The PDK used here is IHP SG13G2 with a modified .lib file: the timing, capacitance and power values were changed, while the .lef, .gds and wire RC files are unchanged. All results below are for the modified .lib, and differ from what the original PDK gives.

File: src/rtl/muldiv_pkg.sv
// Shared definitions for the iterative multiply/divide unit: funct codes, FSM states
// and the iteration-counter width helper.
package muldiv_pkg;

    localparam logic [5:0] FN_MULT  = 6'b011000;
    localparam logic [5:0] FN_MULTU = 6'b011001;
    localparam logic [5:0] FN_DIV   = 6'b011010;
    localparam logic [5:0] FN_DIVU  = 6'b011011;
    localparam logic [5:0] FN_MTHI  = 6'b010001;
    localparam logic [5:0] FN_MTLO  = 6'b010011;

    typedef enum logic [1:0] {
        IDLE = 2'd0,
        MUL  = 2'd1,
        DIV  = 2'd2,
        FIX  = 2'd3
    } state_t;

    // Counter holds values up to WIDTH-1 with one spare bit so it can never wrap.
    function automatic int cnt_width(input int width);
        return $clog2(width) + 1;
    endfunction

endpackage

File: src/rtl/muldiv_sign_fix.sv
// Operand magnitude extraction and result sign correction shared by the multiply and
// divide paths. i_split negates the two halves independently (remainder / quotient).
module muldiv_sign_fix #(
    parameter int WIDTH = 32
) (
    input  logic [WIDTH-1:0]   i_a,
    input  logic [WIDTH-1:0]   i_b,
    input  logic               i_signed,
    input  logic [2*WIDTH-1:0] i_val,
    input  logic               i_split,
    input  logic               i_neg_hi,
    input  logic               i_neg_lo,
    output logic               o_sign_a,
    output logic               o_sign_b,
    output logic [WIDTH-1:0]   o_abs_a,
    output logic [WIDTH-1:0]   o_abs_b,
    output logic [2*WIDTH-1:0] o_val
);
    logic [WIDTH-1:0]   w_hi;
    logic [WIDTH-1:0]   w_lo;
    logic [WIDTH-1:0]   w_hi_neg;
    logic [WIDTH-1:0]   w_lo_neg;
    logic [2*WIDTH-1:0] w_full_neg;

    assign o_sign_a = i_signed & i_a[WIDTH-1];
    assign o_sign_b = i_signed & i_b[WIDTH-1];
    assign o_abs_a  = o_sign_a ? -i_a : i_a;
    assign o_abs_b  = o_sign_b ? -i_b : i_b;

    assign w_hi       = i_val[2*WIDTH-1:WIDTH];
    assign w_lo       = i_val[WIDTH-1:0];
    assign w_hi_neg   = -w_hi;
    assign w_lo_neg   = -w_lo;
    assign w_full_neg = -i_val;

    always_comb begin
        o_val = i_val;
        if (i_split) begin
            o_val = {(i_neg_hi ? w_hi_neg : w_hi), (i_neg_lo ? w_lo_neg : w_lo)};
        end else if (i_neg_lo) begin
            o_val = w_full_neg;
        end
    end

endmodule

File: src/rtl/muldiv_unit.sv
// Iterative multiply/divide unit owning HI/LO. Define MULDIV_DIV_EN to include the
// restoring divider (DIV/DIVU); without it those functs are reported as illegal.
module muldiv_unit
    import muldiv_pkg::*;
#(
    parameter int WIDTH    = 32,
    parameter int MUL_STEP = 1
) (
    input  logic             clk,
    input  logic             rst_n,
    input  logic             req_valid,
    output logic             req_ready,
    input  logic [5:0]       req_funct,
    input  logic [WIDTH-1:0] req_a,
    input  logic [WIDTH-1:0] req_b,
    input  logic             flush,
    output logic             busy,
    output logic             done,
    output logic             div_zero,
    output logic             illegal,
    output logic [WIDTH-1:0] hi,
    output logic [WIDTH-1:0] lo,
    output state_t           dbg_state
);
    localparam int CW = cnt_width(WIDTH);
    localparam logic [CW-1:0] MUL_LAST = CW'(WIDTH / MUL_STEP - 1);

    state_t                    r_state;
    logic [CW-1:0]             r_cnt;
    logic [WIDTH-1:0]          r_hi;
    logic [WIDTH-1:0]          r_lo;
    logic [WIDTH-1:0]          r_mcand;
    logic [WIDTH-1:0]          r_acc_hi;
    logic [WIDTH-1:0]          r_acc_lo;
    logic                      r_done;
    logic                      r_illegal;
    logic                      r_neg_res;
    logic                      w_accept;
    logic                      w_signed_op;
    logic                      w_sign_a;
    logic                      w_sign_b;
    logic                      w_split;
    logic                      w_neg_hi;
    logic [WIDTH-1:0]          w_abs_a;
    logic [WIDTH-1:0]          w_abs_b;
    logic [2*WIDTH-1:0]        w_fix_val;
    logic [WIDTH+MUL_STEP-1:0] w_mul_sum;

`ifdef MULDIV_DIV_EN
    localparam logic [CW-1:0] DIV_LAST = CW'(WIDTH - 1);
    logic             r_is_div;
    logic             r_neg_rem;
    logic             r_b_zero;
    logic             r_div_zero;
    logic [WIDTH-1:0] r_a_orig;
    logic [WIDTH:0]   w_div_shift;
    logic [WIDTH:0]   w_div_trial;

    assign w_signed_op = (req_funct == FN_MULT) || (req_funct == FN_DIV);
    assign w_split     = r_is_div;
    assign w_neg_hi    = r_neg_rem;
    assign div_zero    = r_div_zero;
    assign w_div_shift = {r_acc_hi, r_acc_lo[WIDTH-1]};
    assign w_div_trial = w_div_shift - {1'b0, r_mcand};
`else
    assign w_signed_op = (req_funct == FN_MULT);
    assign w_split     = 1'b0;
    assign w_neg_hi    = 1'b0;
    assign div_zero    = 1'b0;
`endif

    assign req_ready = (r_state == IDLE) && !flush;
    assign w_accept  = req_valid && req_ready;
    assign busy      = (r_state != IDLE);
    assign done      = r_done;
    assign illegal   = r_illegal;
    assign hi        = r_hi;
    assign lo        = r_lo;
    assign dbg_state = r_state;

    // r_acc_hi accumulates the product's upper half while r_acc_lo shifts the multiplier out.
    assign w_mul_sum = {{MUL_STEP{1'b0}}, r_acc_hi}
                     + ({{MUL_STEP{1'b0}}, r_mcand} * {{WIDTH{1'b0}}, r_acc_lo[MUL_STEP-1:0]});

    muldiv_sign_fix #(.WIDTH(WIDTH)) u_sign_fix (
        .i_a      (req_a),
        .i_b      (req_b),
        .i_signed (w_signed_op),
        .i_val    ({r_acc_hi, r_acc_lo}),
        .i_split  (w_split),
        .i_neg_hi (w_neg_hi),
        .i_neg_lo (r_neg_res),
        .o_sign_a (w_sign_a),
        .o_sign_b (w_sign_b),
        .o_abs_a  (w_abs_a),
        .o_abs_b  (w_abs_b),
        .o_val    (w_fix_val)
    );

    always_ff @(posedge clk or negedge rst_n) begin
        if (!rst_n) begin
            r_state   <= IDLE;
            r_cnt     <= '0;
            r_hi      <= '0;
            r_lo      <= '0;
            r_mcand   <= '0;
            r_acc_hi  <= '0;
            r_acc_lo  <= '0;
            r_done    <= 1'b0;
            r_illegal <= 1'b0;
            r_neg_res <= 1'b0;
`ifdef MULDIV_DIV_EN
            r_is_div   <= 1'b0;
            r_neg_rem  <= 1'b0;
            r_b_zero   <= 1'b0;
            r_div_zero <= 1'b0;
            r_a_orig   <= '0;
`endif
        end else begin
            r_done    <= 1'b0;
            r_illegal <= 1'b0;
`ifdef MULDIV_DIV_EN
            r_div_zero <= 1'b0;
`endif
            if (flush) begin
                r_state <= IDLE;
                r_cnt   <= '0;
            end else begin
                case (r_state)
                    IDLE: begin
                        if (w_accept) begin
                            r_neg_res <= w_sign_a ^ w_sign_b;
                            r_acc_hi  <= '0;
                            case (req_funct)
                                FN_MULT, FN_MULTU: begin
                                    r_state  <= MUL;
                                    r_cnt    <= MUL_LAST;
                                    r_mcand  <= w_abs_a;
                                    r_acc_lo <= w_abs_b;
`ifdef MULDIV_DIV_EN
                                    r_is_div <= 1'b0;
`endif
                                end
`ifdef MULDIV_DIV_EN
                                FN_DIV, FN_DIVU: begin
                                    r_state   <= DIV;
                                    r_cnt     <= DIV_LAST;
                                    r_mcand   <= w_abs_b;
                                    r_acc_lo  <= w_abs_a;
                                    r_is_div  <= 1'b1;
                                    r_neg_rem <= w_sign_a;
                                    r_b_zero  <= (req_b == '0);
                                    r_a_orig  <= req_a;
                                end
`endif
                                FN_MTHI: begin
                                    r_hi   <= req_a;
                                    r_done <= 1'b1;
                                end
                                FN_MTLO: begin
                                    r_lo   <= req_a;
                                    r_done <= 1'b1;
                                end
                                default: r_illegal <= 1'b1;
                            endcase
                        end
                    end
                    MUL: begin
                        {r_acc_hi, r_acc_lo} <= {w_mul_sum, r_acc_lo[WIDTH-1:MUL_STEP]};
                        if (r_cnt == '0) r_state <= FIX;
                        else             r_cnt   <= r_cnt - CW'(1);
                    end
`ifdef MULDIV_DIV_EN
                    DIV: begin
                        // Restoring step: keep the trial difference only when it did not borrow.
                        if (!w_div_trial[WIDTH]) begin
                            r_acc_hi <= w_div_trial[WIDTH-1:0];
                            r_acc_lo <= {r_acc_lo[WIDTH-2:0], 1'b1};
                        end else begin
                            r_acc_hi <= w_div_shift[WIDTH-1:0];
                            r_acc_lo <= {r_acc_lo[WIDTH-2:0], 1'b0};
                        end
                        if (r_cnt == '0) r_state <= FIX;
                        else             r_cnt   <= r_cnt - CW'(1);
                    end
`endif
                    FIX: begin
                        r_state <= IDLE;
                        r_done  <= 1'b1;
`ifdef MULDIV_DIV_EN
                        if (r_is_div && r_b_zero) begin
                            r_hi       <= r_a_orig;
                            r_lo       <= '1;
                            r_div_zero <= 1'b1;
                        end else
`endif
                        begin
                            {r_hi, r_lo} <= w_fix_val;
                        end
                    end
                    default: r_state <= IDLE;
                endcase
            end
        end
    end

endmodule

File: config.mk
export PLATFORM = ihp-sg13g2
export DESIGN_NAME = muldiv_unit
export DESIGN_NICKNAME = d
export VERILOG_FILES = /design/src/rtl/muldiv_pkg.sv /design/src/rtl/muldiv_sign_fix.sv /design/src/rtl/muldiv_unit.sv
export SDC_FILE = /design/constraint.sdc
export NUM_CORES = 1
export LEC_CHECK = 0
export BUFFER_PORTS_ARGS = -buffer_cell sg13g2_buf_2
export CAP_MARGIN = 20
export CORE_ASPECT_RATIO = 0.7
export CORE_MARGIN = 35
export CORE_UTILIZATION = 60
export CTS_BUF_LIST = sg13g2_buf_4 sg13g2_buf_8
export DETAILED_ROUTE_END_ITERATION = 10
export LIB_FILES = /design/modified/sg13g2_stdcell_typ_1p20V_25C.lib
export PLACE_DENSITY_LB_ADDON = 0.3
export SKIP_LAST_GASP = 1
export SYNTH_ARGS = -nofsm -noshare
export SYNTH_HDL_FRONTEND = slang
export SYNTH_HIERARCHICAL = 1
export SYNTH_SLANG_ARGS = --single-unit
File: constraint.sdc
create_clock -name clk -period 2.85 [get_ports clk]
set_input_delay 0.285 -clock clk [delete_from_list [all_inputs] [get_ports clk]]
set_output_delay 0.285 -clock clk [all_outputs]
set_load 0.05 [all_outputs]
File: ihp-sg13g2_excerpts/config.mk
# Excerpt of ihp-sg13g2/config.mk
# A value set with ?= is a default, which the design's own settings replace.
export DONT_USE_CELLS += \
sg13g2_lgcp_1 \
sg13g2_sighold \
sg13g2_slgcp_1 \
sg13g2_dfrbp_2
export IO_PLACER_V ?= Metal2
export IO_PLACER_H ?= Metal3
export CORE_MARGIN ?= 17.5
export PLACE_DENSITY ?= 0.65
export MIN_ROUTING_LAYER    ?= Metal2
export MAX_ROUTING_LAYER    ?= Metal5
File: ihp-sg13g2_excerpts/tech.lef
# Excerpt of ihp-sg13g2/lef/sg13g2_tech.lef
LAYER Metal2
  TYPE ROUTING ;
  DIRECTION VERTICAL ;
  PITCH 0.48 ;
  WIDTH 0.20 ;
END Metal2
LAYER Metal3
  TYPE ROUTING ;
  DIRECTION HORIZONTAL ;
  PITCH 0.42 ;
  WIDTH 0.20 ;
END Metal3
LAYER Metal4
  TYPE ROUTING ;
  DIRECTION VERTICAL ;
  PITCH 0.48 ;
  WIDTH 0.20 ;
END Metal4
LAYER Metal5
  TYPE ROUTING ;
  DIRECTION HORIZONTAL ;
  PITCH 0.42 ;
  WIDTH 0.20 ;
END Metal5
# Excerpt of ihp-sg13g2/lef/sg13g2_stdcell.lef
SITE CoreSite
  CLASS CORE ;
  SIZE 0.48 BY 3.78 ;
END CoreSite
File: ihp-sg13g2_excerpts/setRC.tcl
# Excerpt of ihp-sg13g2/setRC.tcl
# kohm/um and pF/um, for estimates until the routed wires are extracted.
set_layer_rc -layer Metal2 -resistance 2.53519E-03 -capacitance 1.69121E-04
set_layer_rc -layer Metal3 -resistance 1.54329E-03 -capacitance 1.82832E-04
set_layer_rc -layer Metal4 -resistance 6.31424E-04 -capacitance 1.66454E-04
set_layer_rc -layer Metal5 -resistance 6.84051E-04 -capacitance 8.57431E-05
set_wire_rc -signal -resistance 2.07259E-03 -capacitance 1.73072E-04
set_wire_rc -clock -resistance 2.48603E-03 -capacitance 1.44812E-04
File: ihp-sg13g2_excerpts/modified/cells.lib
/* modified .lib (not the original values) */
/* Excerpt of the modified library that the flow read. Cells: for some kinds of gate, the type with
   the most total area after synthesis of run 1. Some cells of the worst setup path after synthesis
   of run 1 are included. Some of that path's arcs have their delay table, with only the index
   points near the path's slews and loads. Of an arc's conditions, only those that set its delay on
   the path are kept. The other tables are samples, cut to their first index points. Everything else
   is left out. */
/* /design/modified/sg13g2_stdcell_typ_1p20V_25C.lib (modified) */
library (sg13g2_stdcell_typ_1p20V_25C) {
  delay_model : table_lookup;
  capacitive_load_unit (1,pf);
  leakage_power_unit : "1pW";
  time_unit : "1ns";
  voltage_unit : "1V";
  nom_voltage : 1.2;
  power_lut_template (POWER_7x7ds1) {
    variable_1 : input_transition_time;
    variable_2 : total_output_net_capacitance;
  }
  lu_table_template (TIMING_DELAY_7x7ds1) {
    variable_1 : input_net_transition;
    variable_2 : total_output_net_capacitance;
  }
  power_lut_template (passive_POWER_7x1ds1) {
    variable_1 : input_transition_time;
  }
  cell (sg13g2_a21oi_1) {
    area : 9.072;
    cell_leakage_power : 96.1607;
    pin (Y) {
      direction : "output";
      function : "!((A1*A2)+B1)";
    }
    pin (A1) {
      direction : "input";
      capacitance : 0.00322489;
    }
    pin (A2) {
      direction : "input";
      capacitance : 0.00326295;
    }
    pin (B1) {
      direction : "input";
      capacitance : 0.00307977;
    }
  }
  cell (sg13g2_a221oi_1) {
    area : 14.5152;
    pin (Y) {
      direction : "output";
      function : "!((A1*A2)+(B1*B2)+C1)";
      timing () {
        related_pin : "B1";
        timing_sense : negative_unate;
        timing_type : combinational;
        when : "(A1 * !A2 * B2 * !C1)";
        cell_fall (TIMING_DELAY_7x7ds1) {
          index_1 ("0.0186, 0.0966");
          index_2 ("0.001, 0.0234");
          values ( \
            "0.0552954, 0.170057", \
            "0.0934546, 0.221269" \
          );
        }
      }
    }
    pin (A1) {
      direction : "input";
      capacitance : 0.00317421;
    }
    pin (A2) {
      direction : "input";
      capacitance : 0.00321264;
    }
    pin (B1) {
      direction : "input";
      capacitance : 0.00312925;
    }
    pin (B2) {
      direction : "input";
      capacitance : 0.00323203;
    }
    pin (C1) {
      direction : "input";
      capacitance : 0.00305581;
    }
  }
  cell (sg13g2_and2_1) {
    area : 9.072;
    cell_leakage_power : 178.893;
    pin (X) {
      direction : "output";
      function : "(A*B)";
    }
    pin (A) {
      direction : "input";
      capacitance : 0.00244086;
    }
    pin (B) {
      direction : "input";
      capacitance : 0.00243468;
    }
  }
  cell (sg13g2_and3_1) {
    area : 12.7008;
    pin (X) {
      direction : "output";
      function : "(A*B*C)";
      timing () {
        related_pin : "A";
        timing_sense : positive_unate;
        timing_type : combinational;
        cell_rise (TIMING_DELAY_7x7ds1) {
          index_1 ("0.0186, 0.0966, 0.174");
          index_2 ("0.001, 0.0234");
          values ( \
            "0.106981, 0.196955", \
            "0.144823, 0.235403", \
            "0.17237, 0.264777" \
          );
        }
      }
    }
    pin (A) {
      direction : "input";
      capacitance : 0.00243429;
    }
    pin (B) {
      direction : "input";
      capacitance : 0.00241383;
    }
    pin (C) {
      direction : "input";
      capacitance : 0.00242158;
    }
  }
  cell (sg13g2_buf_1) {
    area : 7.2576;
    cell_leakage_power : 148.928;
    pin (X) {
      direction : "output";
      function : "A";
    }
    pin (A) {
      direction : "input";
      capacitance : 0.00192388;
    }
  }
  cell (sg13g2_buf_2) {
    area : 9.072;
    pin (X) {
      direction : "output";
      function : "A";
      timing () {
        related_pin : "A";
        timing_sense : positive_unate;
        timing_type : combinational;
        cell_fall (TIMING_DELAY_7x7ds1) {
          index_1 ("0.0186, 0.0966, 0.174");
          index_2 ("0.001, 0.0468, 0.078");
          values ( \
            "0.0488382, 0.0980544, 0.126165", \
            "0.077863, 0.128119, 0.156298", \
            "0.0969456, 0.148726, 0.177026" \
          );
        }
      }
    }
    pin (A) {
      direction : "input";
      capacitance : 0.00222637;
    }
  }
  cell (sg13g2_dfrbpq_1) {
    area : 48.9888;
    cell_leakage_power : 464.57;
    pin (Q) {
      direction : "output";
      function : "IQ";
      timing () {
        related_pin : "CLK";
        timing_sense : non_unate;
        timing_type : rising_edge;
        cell_rise (TIMING_DELAY_7x7ds1) {
          index_1 ("0.0186, 0.0966");
          index_2 ("0.001, 0.0234");
          values ( \
            "0.146933, 0.208263", \
            "0.18225, 0.24412" \
          );
        }
      }
    }
    pin (CLK) {
      direction : "input";
      capacitance : 0.00318513;
      internal_power () {
        rise_power (passive_POWER_7x1ds1) {
          index_1 ("0.0186, 0.0966");
          values ( \
            "0.00916884, 0.00884821" \
          );
        }
      }
    }
    pin (D) {
      direction : "input";
      capacitance : 0.00163256;
    }
    pin (RESET_B) {
      direction : "input";
      capacitance : 0.00584966;
    }
    ff (IQ,IQN) {
      clear : "RESET_B'";
      clocked_on : "CLK";
      next_state : "D";
    }
  }
  cell (sg13g2_inv_1) {
    area : 5.4432;
    cell_leakage_power : 54.1828;
    pin (Y) {
      direction : "output";
      function : "!(A)";
      timing () {
        related_pin : "A";
        timing_sense : negative_unate;
        timing_type : combinational;
        cell_rise (TIMING_DELAY_7x7ds1) {
          index_1 ("0.0186, 0.0966");
          index_2 ("0.001, 0.0234");
          values ( \
            "0.0224155, 0.0925376", \
            "0.0434184, 0.138843" \
          );
        }
      }
    }
    pin (A) {
      direction : "input";
      capacitance : 0.00226529;
    }
  }
  cell (sg13g2_mux2_1) {
    area : 18.144;
    cell_leakage_power : 302.997;
    pin (X) {
      direction : "output";
      function : "(!S*A0)+(S*A1)";
      timing () {
        related_pin : "A0";
        timing_sense : positive_unate;
        timing_type : combinational;
        cell_rise (TIMING_DELAY_7x7ds1) {
          index_1 ("0.0186, 0.0966, 0.174");
          index_2 ("0.001, 0.0234");
          values ( \
            "0.0730967, 0.138437", \
            "0.105955, 0.171603", \
            "0.128315, 0.194789" \
          );
        }
      }
    }
    pin (A0) {
      direction : "input";
      capacitance : 0.00319763;
    }
    pin (A1) {
      direction : "input";
      capacitance : 0.0033173;
    }
    pin (S) {
      direction : "input";
      capacitance : 0.00580786;
    }
  }
  cell (sg13g2_nand2_1) {
    area : 7.2576;
    cell_leakage_power : 108.869;
    pin (Y) {
      direction : "output";
      function : "!(A*B)";
    }
    pin (A) {
      direction : "input";
      capacitance : 0.00294365;
    }
    pin (B) {
      direction : "input";
      capacitance : 0.00303768;
    }
  }
  cell (sg13g2_nand3_1) {
    area : 9.072;
    pin (Y) {
      direction : "output";
      function : "!(A*B*C)";
      timing () {
        related_pin : "C";
        timing_sense : negative_unate;
        timing_type : combinational;
        cell_rise (TIMING_DELAY_7x7ds1) {
          index_1 ("0.0186, 0.0966");
          index_2 ("0.001, 0.0234");
          values ( \
            "0.0370362, 0.113155", \
            "0.0728692, 0.164719" \
          );
        }
      }
    }
    pin (A) {
      direction : "input";
      capacitance : 0.00293737;
    }
    pin (B) {
      direction : "input";
      capacitance : 0.00306968;
    }
    pin (C) {
      direction : "input";
      capacitance : 0.00303875;
    }
  }
  cell (sg13g2_nor2_1) {
    area : 7.2576;
    cell_leakage_power : 72.1434;
    pin (Y) {
      direction : "output";
      function : "!(A+B)";
    }
    pin (A) {
      direction : "input";
      capacitance : 0.00261498;
    }
    pin (B) {
      direction : "input";
      capacitance : 0.00251039;
    }
  }
  cell (sg13g2_nor2b_2) {
    area : 12.7008;
    pin (Y) {
      direction : "output";
      function : "!(A+!B_N)";
      timing () {
        related_pin : "B_N";
        timing_sense : positive_unate;
        timing_type : combinational;
        cell_rise (TIMING_DELAY_7x7ds1) {
          index_1 ("0.0966, 0.174, 0.3294");
          index_2 ("0.001, 0.0468");
          values ( \
            "0.109589, 0.236999", \
            "0.13332, 0.261476", \
            "0.168162, 0.297821" \
          );
        }
      }
    }
    pin (A) {
      direction : "input";
      capacitance : 0.00487762;
    }
    pin (B_N) {
      direction : "input";
      capacitance : 0.0023052;
    }
  }
  cell (sg13g2_o21ai_1) {
    area : 9.072;
    cell_leakage_power : 143.103;
    pin (Y) {
      direction : "output";
      function : "!((A1+A2)*B1)";
      timing () {
        related_pin : "A1";
        timing_sense : negative_unate;
        timing_type : combinational;
        cell_rise (TIMING_DELAY_7x7ds1) {
          index_1 ("0.0186, 0.0966");
          index_2 ("0.001, 0.0234");
          values ( \
            "0.046789, 0.156539", \
            "0.0667438, 0.179222" \
          );
        }
      }
      internal_power () {
        related_pin : "B1";
        rise_power (POWER_7x7ds1) {
          index_1 ("0.0186, 0.0966, 0.174");
          index_2 ("0.001, 0.0234");
          values ( \
            "0.00162257, 0.00211461", \
            "0.00147563, 0.00188848", \
            "0.00161769, 0.00174989" \
          );
        }
      }
    }
    pin (A1) {
      direction : "input";
      capacitance : 0.00286582;
    }
    pin (A2) {
      direction : "input";
      capacitance : 0.00283951;
    }
    pin (B1) {
      direction : "input";
      capacitance : 0.00272819;
    }
  }
  cell (sg13g2_or2_1) {
    area : 9.072;
    cell_leakage_power : 85.0223;
    pin (X) {
      direction : "output";
      function : "(A+B)";
      timing () {
        related_pin : "A";
        timing_sense : positive_unate;
        timing_type : combinational;
        cell_rise (TIMING_DELAY_7x7ds1) {
          index_1 ("0.0186, 0.0966");
          index_2 ("0.001, 0.0234");
          values ( \
            "0.0366384, 0.0795216", \
            "0.0607948, 0.104018" \
          );
        }
      }
    }
    pin (A) {
      direction : "input";
      capacitance : 0.00239469;
    }
    pin (B) {
      direction : "input";
      capacitance : 0.00222821;
    }
  }
  cell (sg13g2_tielo) {
    area : 7.2576;
    cell_leakage_power : 52.6417;
    pin (L_LO) {
      direction : "output";
      function : "0";
    }
  }
  cell (sg13g2_xnor2_1) {
    area : 14.5152;
    cell_leakage_power : 190.872;
    pin (Y) {
      direction : "output";
      function : "!(A^B)";
      timing () {
        related_pin : "A";
        timing_sense : non_unate;
        timing_type : combinational;
        cell_rise (TIMING_DELAY_7x7ds1) {
          index_1 ("0.0186, 0.0966");
          index_2 ("0.001, 0.0234");
          values ( \
            "0.0407971, 0.139811", \
            "0.0614534, 0.163937" \
          );
        }
      }
      internal_power () {
        related_pin : "B";
        rise_power (POWER_7x7ds1) {
          index_1 ("0.0186, 0.0966, 0.174");
          index_2 ("0.001, 0.0234");
          values ( \
            "0.00540917, 0.00538669", \
            "0.00517988, 0.00528708", \
            "0.00518367, 0.00529656" \
          );
        }
      }
    }
    pin (A) {
      direction : "input";
      capacitance : 0.00477852;
    }
    pin (B) {
      direction : "input";
      capacitance : 0.00432506;
    }
  }
}
Results with the modified .lib:
; ---- Use of the excerpt's cells after synthesis of run 1
[synth_cell_usage]
columns = cell_type, n, area_um2
row1 = dfrbpq_1, 171, 8377.1
row2 = o21ai_1, 206, 1868.8
row3 = xnor2_1, 125, 1814.4
row4 = a21oi_1, 195, 1769.0
row5 = nand2_1, 189, 1371.7
row6 = buf_1, 122, 885.4
row7 = nor2_1, 117, 849.1
row8 = and2_1, 86, 780.2
row9 = mux2_1, 23, 417.3
row10 = inv_1, 67, 364.7
row11 = nand3_1, 37, 335.7
row12 = a221oi_1, 19, 275.8
row13 = or2_1, 30, 272.2
row14 = buf_2, 18, 163.3
row15 = and3_1, 9, 114.3
row16 = nor2b_2, 1, 12.7
row17 = tielo, 1, 7.3
row18 = other types (24), 302, 3654.7
row19 = all cells, 1718, 23333.7

; ---- Worst setup path after synthesis of run 1, arc by arc
; OpenSTA, ideal clock, no wires.
[synth_launch]
kind = register -> register
launch_clk_at_ns = 0.0000
[synth_path_arcs]
columns = cell_type, pins, edges, input_transition_ns, load_cap_pF, arc_delay_ns, t_out_ns
row1 = dfrbpq_1, CLK to Q, rise to rise, 0.0000, 0.0198, 0.1899, 0.1899
row2 = buf_8, A to X, rise to rise, 0.0840, 0.0339, 0.0805, 0.2704
row3 = and3_1, A to X, rise to rise, 0.0264, 0.0031, 0.1193, 0.3897
row4 = a221oi_1, B1 to Y, rise to fall, 0.0389, 0.0032, 0.0768, 0.4665
row5 = a221oi_1, A1 to Y, fall to rise, 0.0825, 0.0082, 0.2356, 0.7021
row6 = nor2b_2, B_N to Y, rise to rise, 0.2065, 0.0095, 0.1646, 0.8667
row7 = a21o_2, A1 to X, rise to rise, 0.0680, 0.0088, 0.1492, 1.0160
row8 = a221oi_1, A2 to Y, rise to fall, 0.0450, 0.0022, 0.0869, 1.1029
row9 = buf_2, A to X, fall to fall, 0.0797, 0.0158, 0.0878, 1.1906
row10 = o21ai_1, A1 to Y, fall to rise, 0.0311, 0.0085, 0.0868, 1.2774
row11 = o21ai_1, A1 to Y, rise to fall, 0.0874, 0.0090, 0.0746, 1.3520
row12 = a21o_1, A1 to X, fall to fall, 0.0540, 0.0032, 0.1352, 1.4872
row13 = a221oi_1, A2 to Y, fall to rise, 0.0342, 0.0058, 0.2028, 1.6901
row14 = a22oi_1, B1 to Y, rise to fall, 0.1727, 0.0029, 0.1098, 1.7999
row15 = nand3_1, C to Y, fall to rise, 0.0767, 0.0016, 0.0662, 1.8661
[synth_capture]
arrival_ns = 1.8661
t_required_ns = 2.7336
slack_ns = 0.8675

Results with the modified .lib:
==> results of run 1 <==
cells by family (layout without fill, tap and decap cells):
kind of cell | Yosys count | count (layout) | share of synthesized area
simple gates | 638 | 638 | 0.238
compound gates | 475 | 475 | 0.195
flops | 171 | 171 | 0.359
other cells | 1 | 4 | 0.000311
mux | 23 | 23 | 0.0179
xor+xnor | 186 | 186 | 0.116
buf+inv | 224 | 451 | 0.0738
cell usage in the layout, fill, tap and decap left out, types with 2 or more instances in the layout:
master and instances:
nand3b_1 4, and3_1 9, a21o_1 17, tielo 4, or3_1 14, a22oi_1 35
and4_1 2, buf_8 49, and2_1 86, nor4_1 18, or4_1 11, nor2b_1 19
nand2_1 189, o21ai_1 206, mux2_1 23, a221oi_1 19, nor3_1 48, nor2_2 2
buf_1 177, nand2b_1 22, buf_4 11, dfrbpq_1 171, nand4_1 20, inv_1 67
xor2_1 61, nand3_1 37, nor2_1 117, xnor2_1 125, nor4_2 5, or2_1 30
a21oi_2 2, buf_2 145, a21oi_1 195
per-layer routing:
| metal | vias to the layer above | global-route usage | part of all wire |
|---|---|---|---|
| Metal5 | - | 0.00166 | 0.0053 |
| Metal4 | 12 | 0.00643 | 0.065 |
| Metal3 | 660 | 0.181 | 0.48 |
| Metal2 | 6156 | 0.232 | 0.45 |
| Metal1 | 6390 | - | - |
where the power goes:
part	switching, mW	total [mW]	internal [mW]
combinational	0.764	1.08	0.311
sequential	0.187	3.18	2.99
clock	0.801	1.85	1.05
total	1.75	6.11	4.35
critical path: cells and delay by family (launching register included):
kind                   cells  cell delay (ns)
flip-flops                 1             0.23
AO/OA/AOI/OAI              6             0.99
AND/OR/NAND/NOR            6             0.81
buffers and inverters      3             0.42
sequential cells by signal, summed over array words and instances (netlist names):
register / cells
illegal: 1
hi: 32
r_cnt: 6
r_acc_hi: 32
lo: 32
r_acc_lo: 32
r_neg_res: 1
dbg_state: 2
done: 1
r_mcand: 32
through the flow:
stage	instances	total power [mW]
after global routing	1948	6.31
after detailed placement	1888	4.24
after global placement	1888	4.20
after floorplan	1721	3.87
after CTS	1948	6.07
final	1948	6.11
how the worst max path moves through the flow:
stage                      from  cells after the start  slack (ns)      endpoint
finish              r_acc_lo[0]                     15        0.29  r_acc_hi[31]
global route        r_acc_lo[0]                     16        0.17  r_acc_hi[31]
CTS                 r_acc_lo[0]                     16        0.38  r_acc_hi[31]
detailed placement  r_acc_lo[0]                     16        0.39  r_acc_hi[31]
global placement    r_acc_lo[0]                     14        0.54  r_acc_hi[31]
floorplan           r_acc_lo[0]                     14        0.87  r_acc_hi[30]
cell type report:
| type | count | area [µm²] |
|---|---|---|
| multi-input combinational | 1322 | 13200 |
| timing repair buffer | 322 | 2600 |
| clock buffer | 60 | 1320 |
| tie | 4 | 29.0 |
| sequential | 171 | 8380 |
| fill | 1811 | 11400 |
| inverter | 69 | 383 |
==> run summary, run 1 <==
Main area contributors after synthesis: dfrbpq_1 36%, o21ai_1 8.0%, xnor2_1 7.8%, a21oi_1 7.6%, nand2_1 5.9%
GRT Overall Usage: 0.104
Drt first pass iters: 5
Post-DP HPWL: 47200 µm
RSZ-0062 raised after global routing: no
Hold Slack: 0.230 ns
Worst r2r dst: r_acc_hi[31]
Worst-case reg-to-reg path depth: 15
Metal4 Wirelength: 3820 µm
Fmax: 391 MHz
Nets: 2013
Clk sinks: 171
Grt ovf: 0
Count of final hold-check violations: 0
CORE AREA: 37300 µm²
Post-synth cell types: 41
Initial drt markers: 769
Top cells by count, synth: 206 x o21ai_1, 195 x a21oi_1, 189 x nand2_1, 171 x dfrbpq_1, 125 x xnor2_1
Total CTS buffers: 49
DRC: 0
# H-tree levels: 5
Worst slew pin tran: 0.466 ns
DR WL Metal3: 28200 µm
Avg WL per Cell: 30.3 µm
CP max-delay cell: a221oi_1
Max-fanout violation count: 1
Worst EP arrival: 2.68 ns
Synthesized instance count: 1718
Drt via density: 6.79
Antenna cells: 0
Shortest period the worst path allows: 2.56 ns
Worst skew pair latency: 0.23 ns
Syn avg cell area: 13.6 µm²
Violated checks: max-fanout violations
Place WS: 0.387 ns
Post_cts resized: 0
Starting Density: 0.625
Leak: 852 nW
Clk buf depth: 3
Area of the mapped netlist: 23300 µm²
FF-to-FF setup slack: 0.29 ns
Final slew viol count: 0
Hold buffer count at cts: 0
Final setup viols: 0
Setup ws final: 0.293 ns
Setup TNS: 0 ns
Worst hold stages: 2
Part of the cycle the worst path needs: 0.897
Crit path launch type: flip-flop
Initial antenna violation count: 0
Run status: finished, violations left
DRT Metal2 WL: 26800 µm
Hold path start: flush
Area grow syn2layout: 11.1%
# Taps: 0
Die ar.: 71800 µm²
First-pass GRT wire length: 89200 µm
Main synth FF type: dfrbpq_1
Max-cap violations: 0
Critical path's largest stage delay: 0.36 ns
Setup Buffers After CTS: 0
RR Startpoint: r_acc_lo[0]
Crit Path Category: flip-flop to flip-flop
Cells along the critical path: buf_1 > buf_1 > buf_1 > nand2_1 > nor3_1 > a221oi_1 > nor2_1 > nand3_1 > a221oi_1 > or3_1 > a221oi_1 > o21ai_1 > a21oi_1 > nor2_1 > a21o_1
CP max FO: 8
Top-count cell post-synth: o21ai_1
Pwr per Cell Area: 236 nW/µm²
Clock Tree Root: buf_8
WL final: 59100 µm
Die H: 235 µm
Post-DRT Antenna Nets: 0
Gpl congestion: 0.576
Hold Path End: done
Ratio of cells with drive above 1 in the final layout: 0.114
Cell taking the most area after synthesis: dfrbpq_1
Clk_skew: 0.00782 ns
Synth top area share: 0.359
Flip-flop and latch count after synthesis: 171
Post-synthesis sequential area ratio: 0.359
Critical Path RT: 2.97 ns
TritonCTS clock tree: built
Port bufs: 143
Worst IR Drop VDD: 0.00745 V
Final Cell Area: 25900 µm²
Hold crit path type: primary input to flip-flop
Overall die width: 306 µm
Area post-placement: 24600 µm²
Final Core Density: 0.695
Slew HR: 0.814
IO Pins: 145
Clock-pin slew on the worst setup and hold paths: 0.02 ns
Vias in the first global route: 12997
Largest net degree at the start of global routing: 17
Placement row count: 42
Vias: 13218
Synth warnings: 4
CP endpoint kind: flip-flop
Note: power is estimated with default switching activity, not from simulation.
==> inputs of run 2 (changes only) <==
--- a/config.mk
+++ b/config.mk
@@ -6,10 +6,11 @@
 export NUM_CORES = 1
 export LEC_CHECK = 0
 export BUFFER_PORTS_ARGS = -buffer_cell sg13g2_buf_2
-export CAP_MARGIN = 20
+export CELL_PAD_IN_SITES_DETAIL_PLACEMENT = 0
+export CELL_PAD_IN_SITES_GLOBAL_PLACEMENT = 1
 export CORE_ASPECT_RATIO = 0.7
 export CORE_MARGIN = 35
-export CORE_UTILIZATION = 60
+export CORE_UTILIZATION = 48
 export CTS_BUF_LIST = sg13g2_buf_4 sg13g2_buf_8
 export DETAILED_ROUTE_END_ITERATION = 10
 export LIB_FILES = /design/modified/sg13g2_stdcell_typ_1p20V_25C.lib
Results with the modified .lib:
==> run 2 against run 1 <==
Net effect: the run still ends with max-fanout violations unresolved; critical path depth up 1; sequential power is essentially flat; register-to-register slack got worse by 0.06 ns; critical endpoint unchanged; highest routed layer is now Metal4.
==> run summary, run 2 (synthesis gave the netlist of run 1 again) <==
Run status: finished, violations left
Violated checks: max-fanout violations
Die H: 254 µm (+8.3%)
Initial antenna violation count: 0 (unchanged)
Shortest period the worst path allows: 2.62 ns (+0.0620 ns)
Most frequent cells in the layout: 206 x o21ai_1, 195 x a21oi_1, 189 x nand2_1
Place WS: 0.299 ns (-0.0881 ns)
Fmax: 382 MHz (-2.4%)
DR WL Metal3: 30200 µm (+7.3%)
Avg WL per Cell: 30.4 µm (+0.14%)
Total CTS buffers: 49 (unchanged)
Ratio of cells with drive above 1 in the final layout: 0.116 (+0.00187)
Initial drt markers: 705 (-8.3%)
Count of final hold-check violations: 0 (unchanged)
Metal4 Wirelength: 1410 µm (-63%)
Part of the cycle the worst path needs: 0.919 (+0.0217)
Crit-path leading delay family: simple AND/OR/NAND/NOR gates
# Taps: 0 (unchanged)
Hold buffer count at cts: 0 (unchanged)
Final slew viol count: 0 (unchanged)
CORE AREA: 47700 µm² (+28%)
DRT Metal2 WL: 27600 µm (+3.2%)
# H-tree levels: 5 (unchanged)
Vias in the first global route: 12832 (-1.3%)
GRT Overall Usage: 0.0886 (-0.0154)
Placement row count: 48 (+14%)
Setup Buffers After CTS: 0 (unchanged)
Max-cap violations: 0 (unchanged)
TritonCTS clock tree: built
IO Pins: 145 (unchanged)
Worst skew pair latency: 0.23 ns (about the same)
Clk buf depth: 3 (unchanged)
Clock-pin slew on the worst setup and hold paths: 0.02 ns (about the same)
Worst EP arrival: 2.74 ns (+0.06 ns)
Crit Path Category: flip-flop to flip-flop
Final setup viols: 0 (unchanged)
Port bufs: 143 (unchanged)
Pwr per Cell Area: 234 nW/µm² (-0.64%)
Worst IR Drop VDD: 0.00866 V (+16%)
Post-DP HPWL: 48400 µm (+2.4%)
Post_cts resized: 0 (unchanged)
CP max FO: 8 (unchanged)
Setup TNS: 0 ns (unchanged)
Overall die width: 334 µm (+9.1%)
Grt ovf: 0 (unchanged)
Critical Path RT: 2.97 ns (about the same)
Slew HR: 0.764 (-0.0505)
Gpl congestion: 0.554 (-3.7%)
Largest net degree at the start of global routing: 17 (unchanged)
Hold crit path type: primary input to flip-flop
Drt via density: 6.45 (-4.9%)
Commonest non-fill, non-tap cell in the layout: o21ai_1
CP Buf/Inv Count: 5 (+2)
Antenna cells: 0 (unchanged)
Area grow syn2layout: 11.3%
WL final: 59300 µm (+0.30%)
Crit path launch type: flip-flop
Cells along the critical path: buf_1 > buf_1 > buf_2 > buf_1 > buf_1 > and2_1 > xnor2_1 > nor3_1 > nand3_1 > a221oi_1 > or3_1 > a221oi_1 > o21ai_1 > a21oi_1 > nor2_1 > a21o_1
CP max-delay cell: a221oi_1
Drt first pass iters: 4 (-1)
Crit-path most repeated cell: buf_1
Post-DRT Antenna Nets: 0 (unchanged)
Multi-input gate area: 13200 µm² (unchanged)
DRC: 0 (unchanged)
Setup ws final: 0.231 ns (-0.0620 ns)
Starting Density: 0.489 (-0.136)
Critical path's largest stage delay: 0.24 ns (-0.12 ns)
RSZ-0062 raised after global routing: no
Clk sinks: 171 (unchanged)
Register area: 8380 µm² (unchanged)
First-pass GRT wire length: 89200 µm (about the same)
Fillcell total: 2761 (+52%)
Max-fanout violation count: 1 (unchanged)
Vias: 12592 (-4.7%)
Clk_skew: 0.00618 ns (-0.00163 ns)
Nets: 2016 (+0.15%)
CP endpoint kind: flip-flop
Leak: 1420 nW (+66%)
Die ar.: 84900 µm² (+18%)
Worst slew pin tran: 0.592 ns (+0.127 ns)
Clock Tree Root: buf_8
-- run 2: cell types whose count changed in the layout (fill, tap and decap cells not counted), sizes merged --
cell / delta
buf: +3
-- run 2: worst reg2reg max path, delay by kind of cell (launching register included) --
family          cells  stage delay (ns)
simple gates        5             0.75
compound gates      5             0.75
buf+inv             5             0.70
flops               1             0.22
xor+xnor            1             0.10
-- run 2: layout make-up --
class                           count  area share
Sequential cell                   171       0.323
Clock buffer                       60      0.0507
Multi-Input combinational cell   1322       0.510
Timing Repair Buffer              325       0.101
Inverter                           69      0.0147
Tie cell                            4     0.00112
-- run 2: path summary, 6_finish.rpt --
path                                  start           end  slack (ns)  depth (start not counted)
min in group asynchronous             rst_n  r_acc_lo[16]        0.28                          1
worst max register to register  r_acc_lo[0]  r_acc_hi[31]        0.23                         16
worst min register to register        hi[5]         hi[5]        0.26                          2
worst max-delay path            r_acc_lo[0]  r_acc_hi[31]        0.23                         16
worst min-delay path                  flush          done        0.23                          2
max in group asynchronous             rst_n   r_mcand[15]        1.76                          5
-- run 2: power by group --
| group | switching (mW) | total (mW) | internal, mW |
|---|---|---|---|
| Sequential | 0.183 | 3.18 | 2.99 |
| Clock | 0.785 | 1.84 | 1.05 |
| Combinational | 0.751 | 1.06 | 0.312 |
-- run 2: per-layer routing --
metal / vias up / part of all wire / GRT usage
Metal3: 254 / 0.51 / 0.167
Metal5: - / 0 / 0
Metal1: 6390 / - / -
Metal4: 0 / 0.024 / 0.000492
Metal2: 5948 / 0.47 / 0.189
-- run 2: stage by stage --
stage / power, mW / instances / instance area [µm²] / hold slack, ns / util
after global placement: 4.22 / 1891 / 24600 / 0.251 / 0.516
final: 6.08 / 1951 / 26000 / 0.227 / 0.544
after global routing: 6.33 / 1951 / 26000 / 0.206 / 0.544
after detailed placement: 4.24 / 1891 / 24600 / 0.253 / 0.516
after CTS: 6.07 / 1951 / 26000 / 0.198 / 0.544
after floorplan: 3.87 / 1721 / 23400 / 0.240 / -
